Note: the PDK is modified. The flow below ran on IHP SG13G2 with a modified .lib file, in which the cells' delays, pin capacitances and power were randomly rescaled. The results are therefore not those of the original IHP SG13G2. The other PDK files (.lef, .gds, wire RC) are unchanged.

--- src/rtl/fir_pkg.sv ---
// fir_pkg: shared constants and types for the FIR filter slice.
//   NTAPS      - number of filter taps (coefficients / delay-line entries)
//   DW         - sample and coefficient width, signed Q1.15
//   ACCW       - accumulator width; 64 full-scale 32-bit products fit without overflow
//   FIFO_DEPTH - entries in the input sample FIFO
//   engine_state_t - IDLE (waiting for a sample), MAC (one tap per cycle), OUT (result)
package fir_pkg;

  localparam int NTAPS      = 64;
  localparam int DW         = 16;
  localparam int ACCW       = 40;
  localparam int FIFO_DEPTH = 8;

  typedef enum logic [1:0] {
    ST_IDLE = 2'd0,
    ST_MAC  = 2'd1,
    ST_OUT  = 2'd2
  } engine_state_t;

endpackage

--- src/rtl/fir_sample_fifo.sv ---
// fir_sample_fifo: synchronous single-clock FIFO for input samples.
// Ports:
//   clk2    - processing clock, rising edge
//   rstn    - synchronous active-low reset, empties the FIFO
//   push    - write strobe; ignored while full
//   pop     - read strobe; ignored while empty
//   wr_data - sample to write
//   rd_data - head of the FIFO (show-ahead, valid whenever empty=0)
//   empty   - registered, exact empty flag
//   full    - registered, exact full flag (DEPTH entries)
module fir_sample_fifo #(
  parameter int DW    = 16,
  parameter int DEPTH = 8
) (
  input  logic          clk2,
  input  logic          rstn,
  input  logic          push,
  input  logic          pop,
  input  logic [DW-1:0] wr_data,
  output logic [DW-1:0] rd_data,
  output logic          empty,
  output logic          full
);

  localparam int AW = (DEPTH > 1) ? $clog2(DEPTH) : 1;

  logic [DW-1:0] mem [DEPTH];
  logic [AW-1:0] wr_ptr;
  logic [AW-1:0] rd_ptr;
  logic [AW:0]   count;
  logic [AW:0]   count_next;
  logic          do_push;
  logic          do_pop;

  // A push while full is dropped outright, so the flags gate the strobes.
  assign do_push = push && !full;
  assign do_pop  = pop && !empty;
  assign rd_data = mem[rd_ptr];

  // Simultaneous push and pop leaves the occupancy unchanged.
  always_comb begin
    count_next = count;
    case ({do_push, do_pop})
      2'b10:   count_next = count + (AW+1)'(1);
      2'b01:   count_next = count - (AW+1)'(1);
      default: count_next = count;
    endcase
  end

  // Flags are computed from the next occupancy so they stay registered yet exact.
  always_ff @(posedge clk2) begin
    if (!rstn) begin
      wr_ptr <= '0;
      rd_ptr <= '0;
      count  <= '0;
      empty  <= 1'b1;
      full   <= 1'b0;
    end else begin
      if (do_push) begin
        wr_ptr <= (wr_ptr == AW'(DEPTH-1)) ? '0 : wr_ptr + AW'(1);
      end
      if (do_pop) begin
        rd_ptr <= (rd_ptr == AW'(DEPTH-1)) ? '0 : rd_ptr + AW'(1);
      end
      count <= count_next;
      empty <= (count_next == '0);
      full  <= (count_next == (AW+1)'(DEPTH));
    end
  end

  // Storage needs no reset: entries are only read after being written.
  always_ff @(posedge clk2) begin
    if (do_push) begin
      mem[wr_ptr] <= wr_data;
    end
  end

endmodule

--- src/rtl/fir_core.sv ---
// fir_core: time-multiplexed FIR filter, one multiply-accumulate per cycle.
// Ports:
//   clk2       - processing clock, rising edge
//   rstn       - synchronous active-low reset
//   din        - signed Q1.15 input sample
//   valid_in   - push strobe for din into the input FIFO
//   cload      - coefficient write enable; also holds off new samples
//   caddr      - coefficient address
//   cin        - signed Q1.15 coefficient write data
//   dout       - saturated signed filter result, held between results
//   valid_out  - one-cycle strobe marking a new dout
//   fifo_empty - input FIFO empty flag
//   fifo_full  - input FIFO full flag
module fir_core #(
  parameter int NTAPS      = fir_pkg::NTAPS,
  parameter int DW         = fir_pkg::DW,
  parameter int FIFO_DEPTH = fir_pkg::FIFO_DEPTH
) (
  input  logic                     clk2,
  input  logic                     rstn,
  input  logic [DW-1:0]            din,
  input  logic                     valid_in,
  input  logic                     cload,
  input  logic [$clog2(NTAPS)-1:0] caddr,
  input  logic [DW-1:0]            cin,
  output logic [DW-1:0]            dout,
  output logic                     valid_out,
  output logic                     fifo_empty,
  output logic                     fifo_full
);

  import fir_pkg::*;

  localparam int AW = $clog2(NTAPS);
  localparam int PW = 2 * DW;

  // Q1.15 products accumulate as Q(x).30; shifting by DW-1 returns to Q1.15.
  localparam logic signed [ACCW-1:0] SAT_MAX = ACCW'((64'sd1 <<< (DW-1)) - 64'sd1);
  localparam logic signed [ACCW-1:0] SAT_MIN = ~SAT_MAX;

  logic signed [DW-1:0]   coeff [NTAPS];
  logic signed [DW-1:0]   dline [NTAPS];
  logic [AW-1:0]          wr_ptr;
  logic [AW-1:0]          cur_ptr;
  logic [AW-1:0]          tap_idx;
  logic [AW-1:0]          rd_idx;
  logic signed [PW-1:0]   product;
  logic signed [ACCW-1:0] acc;
  logic [DW-1:0]          fifo_data;
  engine_state_t          state;
  engine_state_t          state_next;
  logic                   pop;
  logic                   mac_en;
  logic                   out_en;

  function automatic logic [DW-1:0] saturate(input logic signed [ACCW-1:0] a);
    logic signed [ACCW-1:0] s;
    s = a >>> (DW-1);
    if (s > SAT_MAX) begin
      return SAT_MAX[DW-1:0];
    end else if (s < SAT_MIN) begin
      return SAT_MIN[DW-1:0];
    end
    return s[DW-1:0];
  endfunction

  fir_sample_fifo #(
    .DW    (DW),
    .DEPTH (FIFO_DEPTH)
  ) u_fifo (
    .clk2    (clk2),
    .rstn    (rstn),
    .push    (valid_in),
    .pop     (pop),
    .wr_data (din),
    .rd_data (fifo_data),
    .empty   (fifo_empty),
    .full    (fifo_full)
  );

  // Walk backwards through the circular delay line from the newest sample;
  // the subtraction wraps naturally because NTAPS is a power of two.
  assign rd_idx  = cur_ptr - tap_idx;
  assign product = PW'(coeff[tap_idx]) * PW'(dline[rd_idx]);

  always_ff @(posedge clk2) begin
    if (!rstn) begin
      state <= ST_IDLE;
    end else begin
      state <= state_next;
    end
  end

  // cload only holds off the start of a new frame; a frame in MAC runs to completion.
  always_comb begin
    state_next = state;
    case (state)
      ST_IDLE: if (!fifo_empty && !cload) state_next = ST_MAC;
      ST_MAC:  if (tap_idx == AW'(NTAPS-1)) state_next = ST_OUT;
      ST_OUT:  state_next = ST_IDLE;
      default: state_next = ST_IDLE;
    endcase
  end

  always_comb begin
    pop    = (state == ST_IDLE) && !fifo_empty && !cload;
    mac_en = (state == ST_MAC);
    out_en = (state == ST_OUT);
  end

  // Coefficient and delay-line register arrays; both are zeroed by reset so the
  // first outputs after reset see an all-zero history.
  always_ff @(posedge clk2) begin
    if (!rstn) begin
      for (int i = 0; i < NTAPS; i++) begin
        coeff[i] <= '0;
        dline[i] <= '0;
      end
    end else begin
      if (cload) begin
        coeff[caddr] <= cin;
      end
      if (pop) begin
        dline[wr_ptr] <= fifo_data;
      end
    end
  end

  // Datapath: on a pop remember where x[n] landed and clear the accumulator,
  // then add one tap per MAC cycle, and publish the saturated result in OUT.
  always_ff @(posedge clk2) begin
    if (!rstn) begin
      wr_ptr    <= '0;
      cur_ptr   <= '0;
      tap_idx   <= '0;
      acc       <= '0;
      dout      <= '0;
      valid_out <= 1'b0;
    end else begin
      valid_out <= 1'b0;
      if (pop) begin
        cur_ptr <= wr_ptr;
        wr_ptr  <= wr_ptr + AW'(1);
        tap_idx <= '0;
        acc     <= '0;
      end
      if (mac_en) begin
        acc     <= acc + ACCW'(product);
        tap_idx <= tap_idx + AW'(1);
      end
      if (out_en) begin
        dout      <= saturate(acc);
        valid_out <= 1'b1;
      end
    end
  end

endmodule

--- config.mk ---
export PLATFORM = ihp-sg13g2
export DESIGN_NAME = fir_core
export DESIGN_NICKNAME = d
export VERILOG_FILES = /design/src/rtl/fir_pkg.sv /design/src/rtl/fir_sample_fifo.sv /design/src/rtl/fir_core.sv
export SDC_FILE = /design/constraint.sdc
export NUM_CORES = 2
export LEC_CHECK = 0
export BUFFER_PORTS_ARGS = -buffer_cell sg13g2_buf_2
export CAP_MARGIN = 20
export CORE_MARGIN = 35
export CORE_UTILIZATION = 55
export CTS_BUF_LIST = sg13g2_buf_4
export CTS_CLUSTER_SIZE = 7
export DETAILED_ROUTE_END_ITERATION = 8
export GPL_ROUTABILITY_DRIVEN = 0
export LIB_FILES = /design/modified/sg13g2_stdcell_typ_1p20V_25C.lib
export PLACE_DENSITY_LB_ADDON = 0.2
export SLEW_MARGIN = 20
export SYNTH_ARGS = -nofsm -noshare
export SYNTH_HDL_FRONTEND = slang
export SYNTH_HIERARCHICAL = 1
export SYNTH_SLANG_ARGS = --single-unit
export TNS_END_PERCENT = 1
--- constraint.sdc ---
create_clock -name clk2 -period 15.2 [get_ports clk2]
set_input_delay 0.76 -clock clk2 [delete_from_list [all_inputs] [get_ports clk2]]
set_output_delay 0.76 -clock clk2 [all_outputs]
set_load 0.03 [all_outputs]
--- ihp-sg13g2_excerpts/config.mk ---
# Excerpt of ihp-sg13g2/config.mk
# A value set with ?= is a default, which the design's own settings replace.
export DONT_USE_CELLS += \
sg13g2_lgcp_1 \
sg13g2_sighold \
sg13g2_slgcp_1 \
sg13g2_dfrbp_2
export MIN_ROUTING_LAYER    ?= Metal2
export MAX_ROUTING_LAYER    ?= Metal5
--- ihp-sg13g2_excerpts/tech.lef ---
# Excerpt of ihp-sg13g2/lef/sg13g2_tech.lef
LAYER Metal1
  TYPE ROUTING ;
  DIRECTION HORIZONTAL ;
  PITCH 0.42 ;
  WIDTH 0.16 ;
END Metal1
LAYER Metal2
  TYPE ROUTING ;
  DIRECTION VERTICAL ;
  PITCH 0.48 ;
  WIDTH 0.20 ;
END Metal2
LAYER Metal3
  TYPE ROUTING ;
  DIRECTION HORIZONTAL ;
  PITCH 0.42 ;
  WIDTH 0.20 ;
END Metal3
LAYER Metal4
  TYPE ROUTING ;
  DIRECTION VERTICAL ;
  PITCH 0.48 ;
  WIDTH 0.20 ;
END Metal4
LAYER Metal5
  TYPE ROUTING ;
  DIRECTION HORIZONTAL ;
  PITCH 0.42 ;
  WIDTH 0.20 ;
END Metal5
# Excerpt of ihp-sg13g2/lef/sg13g2_stdcell.lef
SITE CoreSite
  CLASS CORE ;
  SIZE 0.48 BY 3.78 ;
END CoreSite
--- ihp-sg13g2_excerpts/setRC.tcl ---
# Excerpt of ihp-sg13g2/setRC.tcl
# kohm/um and pF/um, for estimates until the routed wires are extracted.
set_layer_rc -layer Metal2 -resistance 2.53519E-03 -capacitance 1.69121E-04
set_layer_rc -layer Metal3 -resistance 1.54329E-03 -capacitance 1.82832E-04
set_layer_rc -layer Metal4 -resistance 6.31424E-04 -capacitance 1.66454E-04
set_layer_rc -layer Metal5 -resistance 6.84051E-04 -capacitance 8.57431E-05
set_wire_rc -signal -resistance 2.07259E-03 -capacitance 1.73072E-04
set_wire_rc -clock -resistance 2.48603E-03 -capacitance 1.44812E-04
--- ihp-sg13g2_excerpts/modified/cells.lib ---
/* modified .lib: these are not the original PDK's values */
/* Excerpt of the modified library that the flow read. It holds, for a selection of cell families,
   the type with the most total area after synthesis. It also covers part of the worst setup path
   after layout. Delay tables are given for some arcs of that path, cut to the rows and columns near
   its slews and loads. Of an arc's conditions, only those that set its delay on the path are kept.
   The other tables are samples, cut to their first index points. Other cells, attributes and tables
   are omitted. */
/* /design/modified/sg13g2_stdcell_typ_1p20V_25C.lib (modified) */
library (sg13g2_stdcell_typ_1p20V_25C) {
  delay_model : table_lookup;
  capacitive_load_unit (1,pf);
  leakage_power_unit : "1pW";
  time_unit : "1ns";
  voltage_unit : "1V";
  nom_voltage : 1.2;
  power_lut_template (POWER_7x7ds1) {
    variable_1 : input_transition_time;
    variable_2 : total_output_net_capacitance;
  }
  lu_table_template (TIMING_DELAY_7x7ds1) {
    variable_1 : input_net_transition;
    variable_2 : total_output_net_capacitance;
  }
  power_lut_template (passive_POWER_7x1ds1) {
    variable_1 : input_transition_time;
  }
  cell (sg13g2_a21o_1) {
    area : 12.7008;
    pin (X) {
      direction : "output";
      function : "((A1*A2)+B1)";
      timing () {
        related_pin : "A2";
        timing_sense : positive_unate;
        timing_type : combinational;
        when : "!B1";
        cell_fall (TIMING_DELAY_7x7ds1) {
          index_1 ("0.0186, 0.0966");
          index_2 ("0.001, 0.0234, 0.039");
          values ( \
            "0.0935143, 0.153481, 0.187128", \
            "0.122578, 0.183156, 0.216746" \
          );
        }
      }
    }
    pin (A1) {
      direction : "input";
      capacitance : 0.00209254;
      rise_capacitance : 0.00208668;
      fall_capacitance : 0.0020984;
    }
    pin (A2) {
      direction : "input";
      capacitance : 0.00216165;
      rise_capacitance : 0.00219557;
      fall_capacitance : 0.00212773;
    }
    pin (B1) {
      direction : "input";
      capacitance : 0.00202636;
      rise_capacitance : 0.00207589;
      fall_capacitance : 0.00197683;
    }
  }
  cell (sg13g2_a21oi_1) {
    area : 9.072;
    cell_leakage_power : 99.595;
    pin (Y) {
      direction : "output";
      function : "!((A1*A2)+B1)";
    }
    pin (A1) {
      direction : "input";
      capacitance : 0.00232072;
      rise_capacitance : 0.00229916;
      fall_capacitance : 0.00234228;
    }
    pin (A2) {
      direction : "input";
      capacitance : 0.00234811;
      rise_capacitance : 0.00238378;
      fall_capacitance : 0.00231243;
    }
    pin (B1) {
      direction : "input";
      capacitance : 0.00221628;
      rise_capacitance : 0.00227058;
      fall_capacitance : 0.002162;
    }
  }
  cell (sg13g2_and2_1) {
    area : 9.072;
    cell_leakage_power : 77.0616;
    pin (X) {
      direction : "output";
      function : "(A*B)";
    }
    pin (A) {
      direction : "input";
      capacitance : 0.00251713;
      rise_capacitance : 0.00251893;
      fall_capacitance : 0.00251533;
    }
    pin (B) {
      direction : "input";
      capacitance : 0.00251076;
      rise_capacitance : 0.0025636;
      fall_capacitance : 0.00245791;
    }
  }
  cell (sg13g2_and3_1) {
    area : 12.7008;
    pin (X) {
      direction : "output";
      function : "(A*B*C)";
      timing () {
        related_pin : "B";
        timing_sense : positive_unate;
        timing_type : combinational;
        cell_fall (TIMING_DELAY_7x7ds1) {
          index_1 ("0.0186, 0.0966, 0.174");
          index_2 ("0.001, 0.0234");
          values ( \
            "0.0617182, 0.115902", \
            "0.0963481, 0.151517", \
            "0.119157, 0.175929" \
          );
        }
      }
    }
    pin (A) {
      direction : "input";
      capacitance : 0.00251036;
      rise_capacitance : 0.00250331;
      fall_capacitance : 0.0025174;
    }
    pin (B) {
      direction : "input";
      capacitance : 0.00248927;
      rise_capacitance : 0.00253096;
      fall_capacitance : 0.00244757;
    }
    pin (C) {
      direction : "input";
      capacitance : 0.00249726;
      rise_capacitance : 0.00255084;
      fall_capacitance : 0.00244367;
    }
  }
  cell (sg13g2_buf_1) {
    area : 7.2576;
    cell_leakage_power : 67.2934;
    pin (X) {
      direction : "output";
      function : "A";
      timing () {
        related_pin : "A";
        timing_sense : positive_unate;
        timing_type : combinational;
        cell_rise (TIMING_DELAY_7x7ds1) {
          index_1 ("0.174, 0.3294, 0.6408");
          index_2 ("0.001, 0.0234, 0.039, 0.0648, 0.108, 0.18, 0.3");
          values ( \
            "0.108977, 0.179318, 0.22506, 0.300593, 0.426775, 0.637252, 0.987281", \
            "0.139553, 0.212839, 0.258495, 0.333687, 0.45972, 0.669995, 1.02035", \
            "0.180659, 0.261458, 0.306723, 0.381819, 0.507384, 0.717524, 1.06744" \
          );
        }
      }
    }
    pin (A) {
      direction : "input";
      capacitance : 0.00181071;
      rise_capacitance : 0.00183418;
      fall_capacitance : 0.00178724;
    }
  }
  cell (sg13g2_dfrbpq_1) {
    area : 48.9888;
    cell_leakage_power : 285.889;
    pin (Q) {
      direction : "output";
      function : "IQ";
      timing () {
        related_pin : "CLK";
        timing_sense : non_unate;
        timing_type : rising_edge;
        cell_rise (TIMING_DELAY_7x7ds1) {
          index_1 ("0.0186, 0.0966, 0.174");
          index_2 ("0.039, 0.0648, 0.108");
          values ( \
            "0.211898, 0.269394, 0.365027", \
            "0.242507, 0.299717, 0.395414", \
            "0.262937, 0.320138, 0.415805" \
          );
        }
      }
    }
    pin (CLK) {
      direction : "input";
      capacitance : 0.00246502;
      rise_capacitance : 0.00264272;
      fall_capacitance : 0.00225769;
      internal_power () {
        rise_power (passive_POWER_7x1ds1) {
          index_1 ("0.0186, 0.0966");
          values ( \
            "0.0125934, 0.012153" \
          );
        }
      }
    }
    pin (D) {
      direction : "input";
      capacitance : 0.00126346;
      rise_capacitance : 0.00125448;
      fall_capacitance : 0.00127245;
    }
    pin (RESET_B) {
      direction : "input";
      capacitance : 0.00452713;
      rise_capacitance : 0.00453597;
      fall_capacitance : 0.00451976;
    }
    ff (IQ,IQN) {
      clear : "RESET_B'";
      clocked_on : "CLK";
      next_state : "D";
    }
  }
  cell (sg13g2_inv_1) {
    area : 5.4432;
    cell_leakage_power : 61.7431;
    pin (Y) {
      direction : "output";
      function : "!(A)";
      timing () {
        related_pin : "A";
        timing_sense : negative_unate;
        timing_type : combinational;
        cell_rise (TIMING_DELAY_7x7ds1) {
          index_1 ("0.0186, 0.0966, 0.174");
          index_2 ("0.001, 0.0234");
          values ( \
            "0.0222099, 0.0916887", \
            "0.0430201, 0.137569", \
            "0.053416, 0.173912" \
          );
        }
      }
    }
    pin (A) {
      direction : "input";
      capacitance : 0.0026954;
      rise_capacitance : 0.00274405;
      fall_capacitance : 0.00264677;
    }
  }
  cell (sg13g2_mux4_1) {
    area : 38.1024;
    cell_leakage_power : 353.381;
    pin (X) {
      direction : "output";
      function : "(A0*(!S0*!S1))+(A1*(S0*!S1))+(A2*(!S0*S1))+(A3*(S0*S1))";
      timing () {
        related_pin : "A2";
        timing_sense : positive_unate;
        timing_type : combinational;
        cell_rise (TIMING_DELAY_7x7ds1) {
          index_1 ("0.0186, 0.0966, 0.174");
          index_2 ("0.001, 0.0234, 0.039, 0.0648");
          values ( \
            "0.143895, 0.225316, 0.270896, 0.344056", \
            "0.178151, 0.259667, 0.305255, 0.378437", \
            "0.206729, 0.289267, 0.334959, 0.408186" \
          );
        }
      }
    }
    pin (A0) {
      direction : "input";
      capacitance : 0.00275458;
      rise_capacitance : 0.00279762;
      fall_capacitance : 0.00271153;
    }
    pin (A1) {
      direction : "input";
      capacitance : 0.00273214;
      rise_capacitance : 0.00277254;
      fall_capacitance : 0.00269175;
    }
    pin (A2) {
      direction : "input";
      capacitance : 0.00275324;
      rise_capacitance : 0.00279457;
      fall_capacitance : 0.00271191;
    }
    pin (A3) {
      direction : "input";
      capacitance : 0.00281438;
      rise_capacitance : 0.00285456;
      fall_capacitance : 0.0027742;
    }
    pin (S0) {
      direction : "input";
      capacitance : 0.00816629;
      rise_capacitance : 0.00973235;
      fall_capacitance : 0.00660023;
    }
    pin (S1) {
      direction : "input";
      capacitance : 0.00496787;
      rise_capacitance : 0.00502257;
      fall_capacitance : 0.00491317;
    }
  }
  cell (sg13g2_nand2_1) {
    area : 7.2576;
    cell_leakage_power : 57.6844;
    pin (Y) {
      direction : "output";
      function : "!(A*B)";
      internal_power () {
        related_pin : "B";
        rise_power (POWER_7x7ds1) {
          index_1 ("0.0186, 0.0966");
          index_2 ("0.001, 0.0234");
          values ( \
            "0.00293477, 0.00315674", \
            "0.00270525, 0.00295194" \
          );
        }
      }
    }
    pin (A) {
      direction : "input";
      capacitance : 0.00207787;
      rise_capacitance : 0.0021079;
      fall_capacitance : 0.00204784;
    }
    pin (B) {
      direction : "input";
      capacitance : 0.00214425;
      rise_capacitance : 0.00222914;
      fall_capacitance : 0.00205934;
    }
  }
  cell (sg13g2_nand2_2) {
    area : 10.8864;
    pin (Y) {
      direction : "output";
      function : "!(A*B)";
      timing () {
        related_pin : "B";
        timing_sense : negative_unate;
        timing_type : combinational;
        cell_fall (TIMING_DELAY_7x7ds1) {
          index_1 ("0.0966, 0.174");
          index_2 ("0.001, 0.0468");
          values ( \
            "0.0493257, 0.146332", \
            "0.0608246, 0.173465" \
          );
        }
      }
    }
    pin (A) {
      direction : "input";
      capacitance : 0.00402597;
      rise_capacitance : 0.00409264;
      fall_capacitance : 0.0039593;
    }
    pin (B) {
      direction : "input";
      capacitance : 0.00411345;
      rise_capacitance : 0.00428566;
      fall_capacitance : 0.00394124;
    }
  }
  cell (sg13g2_nor2_1) {
    area : 7.2576;
    cell_leakage_power : 60.5342;
    pin (Y) {
      direction : "output";
      function : "!(A+B)";
      timing () {
        related_pin : "A";
        timing_sense : negative_unate;
        timing_type : combinational;
        cell_rise (TIMING_DELAY_7x7ds1) {
          index_1 ("0.0186, 0.0966, 0.174");
          index_2 ("0.001, 0.0234");
          values ( \
            "0.0268467, 0.110667", \
            "0.0419908, 0.130586", \
            "0.0502195, 0.147965" \
          );
        }
      }
    }
    pin (A) {
      direction : "input";
      capacitance : 0.0022197;
      rise_capacitance : 0.00219889;
      fall_capacitance : 0.0022405;
    }
    pin (B) {
      direction : "input";
      capacitance : 0.00213091;
      rise_capacitance : 0.00218472;
      fall_capacitance : 0.0020771;
    }
  }
  cell (sg13g2_o21ai_1) {
    area : 9.072;
    cell_leakage_power : 68.3856;
    pin (Y) {
      direction : "output";
      function : "!((A1+A2)*B1)";
      timing () {
        related_pin : "A2";
        timing_sense : negative_unate;
        timing_type : combinational;
        cell_rise (TIMING_DELAY_7x7ds1) {
          index_1 ("0.0186, 0.0966, 0.174");
          index_2 ("0.001, 0.0234, 0.039");
          values ( \
            "0.0403538, 0.149291, 0.223378", \
            "0.0606492, 0.173874, 0.248204", \
            "0.074894, 0.197889, 0.27252" \
          );
        }
      }
      internal_power () {
        related_pin : "B1";
        rise_power (POWER_7x7ds1) {
          index_1 ("0.0186, 0.0966, 0.174");
          index_2 ("0.001, 0.0234, 0.039");
          values ( \
            "0.0021922, 0.00285698, 0.00284711", \
            "0.00199367, 0.00255146, 0.0026019", \
            "0.00218561, 0.00236421, 0.00254071" \
          );
        }
      }
    }
    pin (A1) {
      direction : "input";
      capacitance : 0.00252866;
      rise_capacitance : 0.00259813;
      fall_capacitance : 0.00245919;
    }
    pin (A2) {
      direction : "input";
      capacitance : 0.00250545;
      rise_capacitance : 0.00264566;
      fall_capacitance : 0.00236525;
    }
    pin (B1) {
      direction : "input";
      capacitance : 0.00240722;
      rise_capacitance : 0.00247472;
      fall_capacitance : 0.00233973;
    }
  }
  cell (sg13g2_or4_1) {
    area : 14.5152;
    cell_leakage_power : 99.2872;
    pin (X) {
      direction : "output";
      function : "(A+B+C+D)";
      timing () {
        related_pin : "A";
        timing_sense : positive_unate;
        timing_type : combinational;
        cell_rise (TIMING_DELAY_7x7ds1) {
          index_1 ("0.0186, 0.0966, 0.174");
          index_2 ("0.001, 0.0234");
          values ( \
            "0.0439075, 0.0891742", \
            "0.0719095, 0.117077", \
            "0.0912594, 0.137229" \
          );
        }
      }
    }
    pin (A) {
      direction : "input";
      capacitance : 0.00225143;
      rise_capacitance : 0.00226289;
      fall_capacitance : 0.00223997;
    }
    pin (B) {
      direction : "input";
      capacitance : 0.00217252;
      rise_capacitance : 0.00220306;
      fall_capacitance : 0.00214199;
    }
    pin (C) {
      direction : "input";
      capacitance : 0.00214402;
      rise_capacitance : 0.00218837;
      fall_capacitance : 0.00209968;
    }
    pin (D) {
      direction : "input";
      capacitance : 0.00207259;
      rise_capacitance : 0.00216332;
      fall_capacitance : 0.00198187;
    }
  }
  cell (sg13g2_tiehi) {
    area : 7.2576;
    cell_leakage_power : 40.0656;
    pin (L_HI) {
      direction : "output";
      function : "1";
    }
  }
  cell (sg13g2_xnor2_1) {
    area : 14.5152;
    cell_leakage_power : 183.081;
    pin (Y) {
      direction : "output";
      function : "!(A^B)";
      timing () {
        related_pin : "A";
        timing_sense : non_unate;
        timing_type : combinational;
        cell_rise (TIMING_DELAY_7x7ds1) {
          index_1 ("0.0186, 0.0966, 0.174");
          index_2 ("0.001, 0.0234, 0.039");
          values ( \
            "0.0478686, 0.164045, 0.243185", \
            "0.0721053, 0.192353, 0.271814", \
            "0.0871615, 0.216803, 0.29695" \
          );
        }
      }
    }
    pin (A) {
      direction : "input";
      capacitance : 0.00466609;
      rise_capacitance : 0.00469363;
      fall_capacitance : 0.00463854;
    }
    pin (B) {
      direction : "input";
      capacitance : 0.0042233;
      rise_capacitance : 0.00424098;
      fall_capacitance : 0.00420562;
    }
  }
}
Results with the modified .lib:
Cells and area after synthesis, for the excerpt's cell types
{ "synth_cells_by_type": {"columns": ["cell_type", "count", "area_um2"], "rows": [
  ["dfrbpq_1", 2274, 111400.5],
  ["nand2_1", 4526, 32847.9],
  ["o21ai_1", 2538, 23024.7],
  ["mux4_1", 471, 17946.2],
  ["buf_1", 1461, 10603.4],
  ["xnor2_1", 504, 7315.7],
  ["nor2_1", 626, 4543.3],
  ["a21oi_1", 404, 3665.1],
  ["and2_1", 134, 1215.6],
  ["a21o_1", 90, 1143.1],
  ["inv_1", 187, 1017.9],
  ["or4_1", 50, 725.8],
  ["and3_1", 32, 406.4],
  ["nand2_2", 6, 65.3],
  ["tiehi", 2, 14.5],
  ["types not in the excerpt (28)", 2370, 29886.2],
  ["total", 15675, 245821.5]
]} }

Worst setup path after layout, arc by arc
Extracted parasitics: loads include the wires, and delays are computed at the effective capacitance, not at the whole load.
{ "layout_path_start": {"kind": "reg-to-reg", "launch_clock_arrival_ns": 0.8014} }
{ "layout_path_arcs": {"columns": ["cell_type", "pins", "edges", "input_wire_delay_ns", "input_transition_ns", "load_cap_pF", "cell_delay_ns"], "rows": [
  ["dfrbpq_1", "CLK to Q", "rise to rise", 0.0000, 0.0430, 0.0594, 0.2665],
  ["buf_1", "A to X", "rise to rise", 0.0000, 0.1955, 0.0939, 0.3862],
  ["buf_1", "A to X", "rise to rise", 0.0011, 0.4045, 0.0885, 0.4110],
  ["buf_1", "A to X", "rise to rise", 0.0055, 0.3817, 0.0502, 0.2982],
  ["buf_1", "A to X", "rise to rise", 0.0004, 0.2204, 0.0534, 0.2766],
  ["buf_1", "A to X", "rise to rise", 0.0002, 0.2334, 0.0674, 0.3199],
  ["buf_1", "A to X", "rise to rise", 0.0017, 0.2921, 0.1100, 0.4559],
  ["mux4_1", "S0 to X", "rise to rise", 0.0038, 0.4722, 0.0036, 0.2731],
  ["mux4_1", "A2 to X", "rise to rise", 0.0000, 0.0481, 0.0298, 0.2565],
  ["o21ai_1", "A2 to Y", "rise to fall", 0.0013, 0.1388, 0.0032, 0.0557],
  ["a21oi_1", "B1 to Y", "fall to rise", 0.0000, 0.0313, 0.0525, 0.3258],
  ["buf_1", "A to X", "rise to rise", 0.0037, 0.4173, 0.0190, 0.2117],
  ["(+23 left out)", null, null, null, null, null, null],
  ["a21o_1", "A2 to X", "rise to rise", 0.0000, 0.0535, 0.0063, 0.1081],
  ["a21oi_2", "A2 to Y", "rise to fall", 0.0001, 0.0370, 0.0033, 0.0487],
  ["o21ai_1", "A2 to Y", "fall to rise", 0.0000, 0.0316, 0.0180, 0.1268],
  ["a21oi_1", "A2 to Y", "rise to fall", 0.0004, 0.1422, 0.0106, 0.1218],
  ["a221oi_1", "B2 to Y", "fall to rise", 0.0001, 0.1017, 0.0044, 0.1564],
  ["o21ai_1", "A2 to Y", "rise to fall", 0.0000, 0.1169, 0.0041, 0.0560],
  ["a21o_1", "A2 to X", "fall to fall", 0.0000, 0.0338, 0.0031, 0.1048],
  ["a22oi_1", "B1 to Y", "fall to rise", 0.0000, 0.0274, 0.0094, 0.1025],
  ["nand2_2", "B to Y", "rise to fall", 0.0001, 0.1063, 0.0068, 0.0632],
  ["and3_1", "B to X", "fall to fall", 0.0000, 0.0467, 0.0044, 0.0824],
  ["o21ai_1", "A1 to Y", "fall to rise", 0.0000, 0.0250, 0.0060, 0.0718],
  ["a21oi_2", "A2 to Y", "rise to fall", 0.0000, 0.0663, 0.0019, 0.0557]
]} }
{ "layout_capture": {"arrival_ns": 8.3333, "t_required_ns": 15.9104, "path_slack_ns": 7.5771} }

Results with the modified .lib:
==> impl_metrics.csv <==
group,metric,value,unit
logic_synthesis,synth.cell_area,0.246,mm2
cells_and_area,final_cell_area,0.269,mm2
floorplanning,core_region_area,0.445,mm2
floorplanning,die_outline_area,0.545,mm2
sta,slew_violations,0,
sta,final_min_period_over_clock_period,50.2,%
detailed_routing,wirelength_metal2,267,mm
clocking,path_clk_slew,0.05,ns
sta,fin_tns_setup,0,ns
detailed_routing,firstDrtPassIters,7,
pwr,power_per_cell_area,51.2,mW/mm2
logic_synthesis,synth_warnings,4,
sta,timing.final.hold_violations,0,
sta,fmax,0.131,GHz
worst_setup_path,critical_path.n_buffers_inverters,8,
clocking,worst_skew_pair.late_latency,0.85,ns
clocking,cts_buffer_depth,4,
place,place_inst,17900,
sta,setup_repair_after_global_routing_missed_its_margin,"no",
global_route,global_route_wire_length_before_repair,822,mm
worst_setup_path,crit_path_top_delay_cell,"buf_1",
cells_and_area,drive_gt1_share,4.28,%
clocking,clkSinkCount,2274,
floorplanning,die_w,739,um
outcome,failed_checks,"max-fanout violations",
worst_setup_path,cp_top_family,"buffers and inverters",
logic_synthesis,netlist_top_cells_area,"dfrbpq_1 45%, nand2_1 13%, o21ai_1 9.4%, mux4_1 7.3%, buf_1 4.3%",
global_route,initial_antenna_violation_count,5,
detailed_routing,postRouteAntennaNets,0,
place,hpwl,432,mm
cells_and_area,design.final.nets,18500,
job,max-cap-violations,0,
min_path,hold_path_class,"in -> reg",
detailed_routing,wl_metal3,255,mm
worst_setup_path,cp_slowest_stage_delay,0.46,ns
logic_synthesis,synth_cell_types,43,
global_route,first_global_vias,112000,
sta,worst_pin_slew,1.05,ns
cells_and_area,final_cell_count_no_fill,18700,
sta,setup-violations-final,0,
worst_setup_path,worstPathArrival,8.33,ns
place,numPortBuffers,60,
worst_setup_path,end_kind,"flop",
cells_and_area,area_growth,9.39,%
logic_synthesis,postSynth.topFlopCell,"dfrbpq_1",
floorplanning,placement_rows,176,
detailed_routing,vias_per_cell,6.09,
global_route,grt_start_max_net_pins,17,
sta,layout_min_cycle_time,7.62,ns
logic_synthesis,post_synth.cell_area_avg,15.7,um2
sta,timing.clock.skew,0.0847,ns
logic_synthesis,synth_commonest_cells,"4526 x nand2_1, 2538 x o21ai_1, 2274 x dfrbpq_1, 1461 x buf_1, 626 x nor2_1",
worst_setup_path,critPathMaxFanout,8,
detailed_routing,vias,114000,
clocking,cts_tree,"done",
logic_synthesis,synth_area_leader_cell,"dfrbpq_1",
detailed_routing,detail_route.wl_per_cell,29.5,um
clocking,clock_tree.root_cell,"buf_4",
floorplanning,num_tap_cells,0,
floorplanning,die_height,739,um
global_route,gr-usage-all-layers,12.6,%
outcome,outcome,"finished with violations",
logic_synthesis,synth_top_cell_area_share,45.3,%
worst_setup_path,crit_required,15.91,ns
floorplanning,floorplan.io_pins,61,
logic_synthesis,postSynthRegisterBits,2274,
worst_setup_path,startpoint_type,"flop",
pwr,leakagePower,8.12,uW
detailed_routing,detailroute.wirelength.metal4,31.6,mm
detailed_routing,route.final.wire_length,554,mm
clocking,number_of_buffers_inserted_by_post_cts_setup_repair,0,
place,place_area,0.258,mm2
floorplanning,initial_core_util,55.3,%
logic_synthesis,synth-seq-area-share,45.3,%
worst_setup_path,crit_type,"reg -> reg",
logic_synthesis,yosysMostFrequentCell,"nand2_1",
clocking,cts_htree_levels,7,
clocking,tritoncts.num_buffers,612,
global_route,grt_remaining_overflow,0,
logic_synthesis,netlist_instances,15700,
worst_setup_path,cp_common_cell,"o21ai_1",
pwr,vdd_ir_drop_max,3.45,mV
sta,max_fanout_violation_count,1,
detailed_routing,drc,0,
sta,max_slew_margin,58.1,%
detailed_routing,drt-initial-drc-count,7524,
==> final timing paths <==
path	startpoint	end	slack, ns	cells after the start
max reg2reg	flop	acc[39]	7.58	46
max	flop	acc[39]	7.58	46
min reg2reg	dline[8][7]	dline[8][7]	0.22	2
min	cin[10]	coeff[33][10]	0.20	3
==> report_power, final <==
part | switching [uW] | total (uW) | internal [uW]
Sequential | 40.7 | 9400 | 9360
Combinational | 842 | 1380 | 533
Clock | 1530 | 3000 | 1460
Total | 2410 | 13800 | 11300
==> per-stage QoR <==
stage / worst slack (ns) / hold WS [ns] / utilization [%] / power, uW
after floorplan: 10.16 / 0.198 / - / 10500
after global placement: 7.82 / 0.206 / 58.0 / 10800
after detailed placement: 7.66 / 0.210 / 58.0 / 10900
after CTS: 7.64 / 0.00396 / 60.4 / 13700
after global routing: 7.02 / 0.00163 / 60.5 / 14100
final: 7.58 / 0.203 / 60.5 / 13800
==> worst reg2reg max path, delay by kind of cell (launching register included) <==
kind | cells | stage delay (ns)
compound gates | 23 | 2.52
mux | 2 | 0.54
buf+inv | 8 | 2.56
simple gates | 11 | 1.29
xor+xnor | 2 | 0.37
flops | 1 | 0.27
==> cell type report <==
class / count / area (um2)
antenna: 1 / 5.44
clock buffer: 657 / 9540
clock inverter: 217 / 1260
fill: 23700 / 176000
inverter: 189 / 1030
multi-input combinational: 11200 / 115000
sequential: 2274 / 111000
tie: 2274 / 16500
timing repair buffer: 1891 / 14000
==> cells by family after synthesis <==
| kind of cell | synth area share (%) |
|---|---|
| DFF | 45.3 |
| xor gates and xnor gates | 3.92 |
| and+or+nand+nor | 20.5 |
| AOI/OAI and AO/OA | 12.8 |
| other | 0.00590 |
| buffers and inverters | 7.82 |
| muxes | 9.62 |
==> placed cells by master (no fill, tap or decap), types with 9 or more instances in the layout <==
cell type	Yosys	layout
xor2_1	160	160
nor4_1	43	43
a21o_1	90	90
nor2_1	626	626
nand2b_1	154	154
and4_1	23	23
mux2_2	16	16
nand4_1	77	77
mux2_1	296	296
dfrbpq_1	2274	2274
or2_1	69	69
dlygate4sd3_1	0	18
and2_1	134	134
mux4_1	471	471
nor3_1	202	202
or3_1	12	12
nand3_1	367	367
a221oi_1	127	127
a22oi_1	161	161
buf_2	223	60
tiehi	2	2274
a21oi_2	9	9
inv_1	187	361
a21oi_1	404	404
buf_1	1461	1813
inv_2	2	45
and3_1	32	32
buf_4	144	657
nor2b_1	79	79
or4_1	50	50
xnor2_1	504	504
o21ai_1	2538	2538
nand2_1	4526	4526
nand3b_1	57	57
==> per-layer routing <==
metal   share of wire [%]  vias to the layer above  track usage, %
Metal2                 48                    52400            28.9
Metal3                 46                     3459            21.2
Metal4                5.7                       85           0.715
Metal5               0.20                        -          0.0588
Metal1                  -                    58200               -
==> state kept, by name, summed over array words and instances, names as in the netlist, 4 cells and up, named ones only <==
register      cells
tap_idx           6
u_fifo/mem      128
cur_ptr           6
wr_ptr            6
acc              40
u_fifo/count      4
coeff          1024
dline          1024
dout             16
==> timing repair <==
item,CTS,global route
setup endpoints to repair,0,0
resized for setup,0,0
endpoints found under the hold margin,10,44
hold buffers,3,15
No activity file was read; power rests on OpenSTA's default activity.
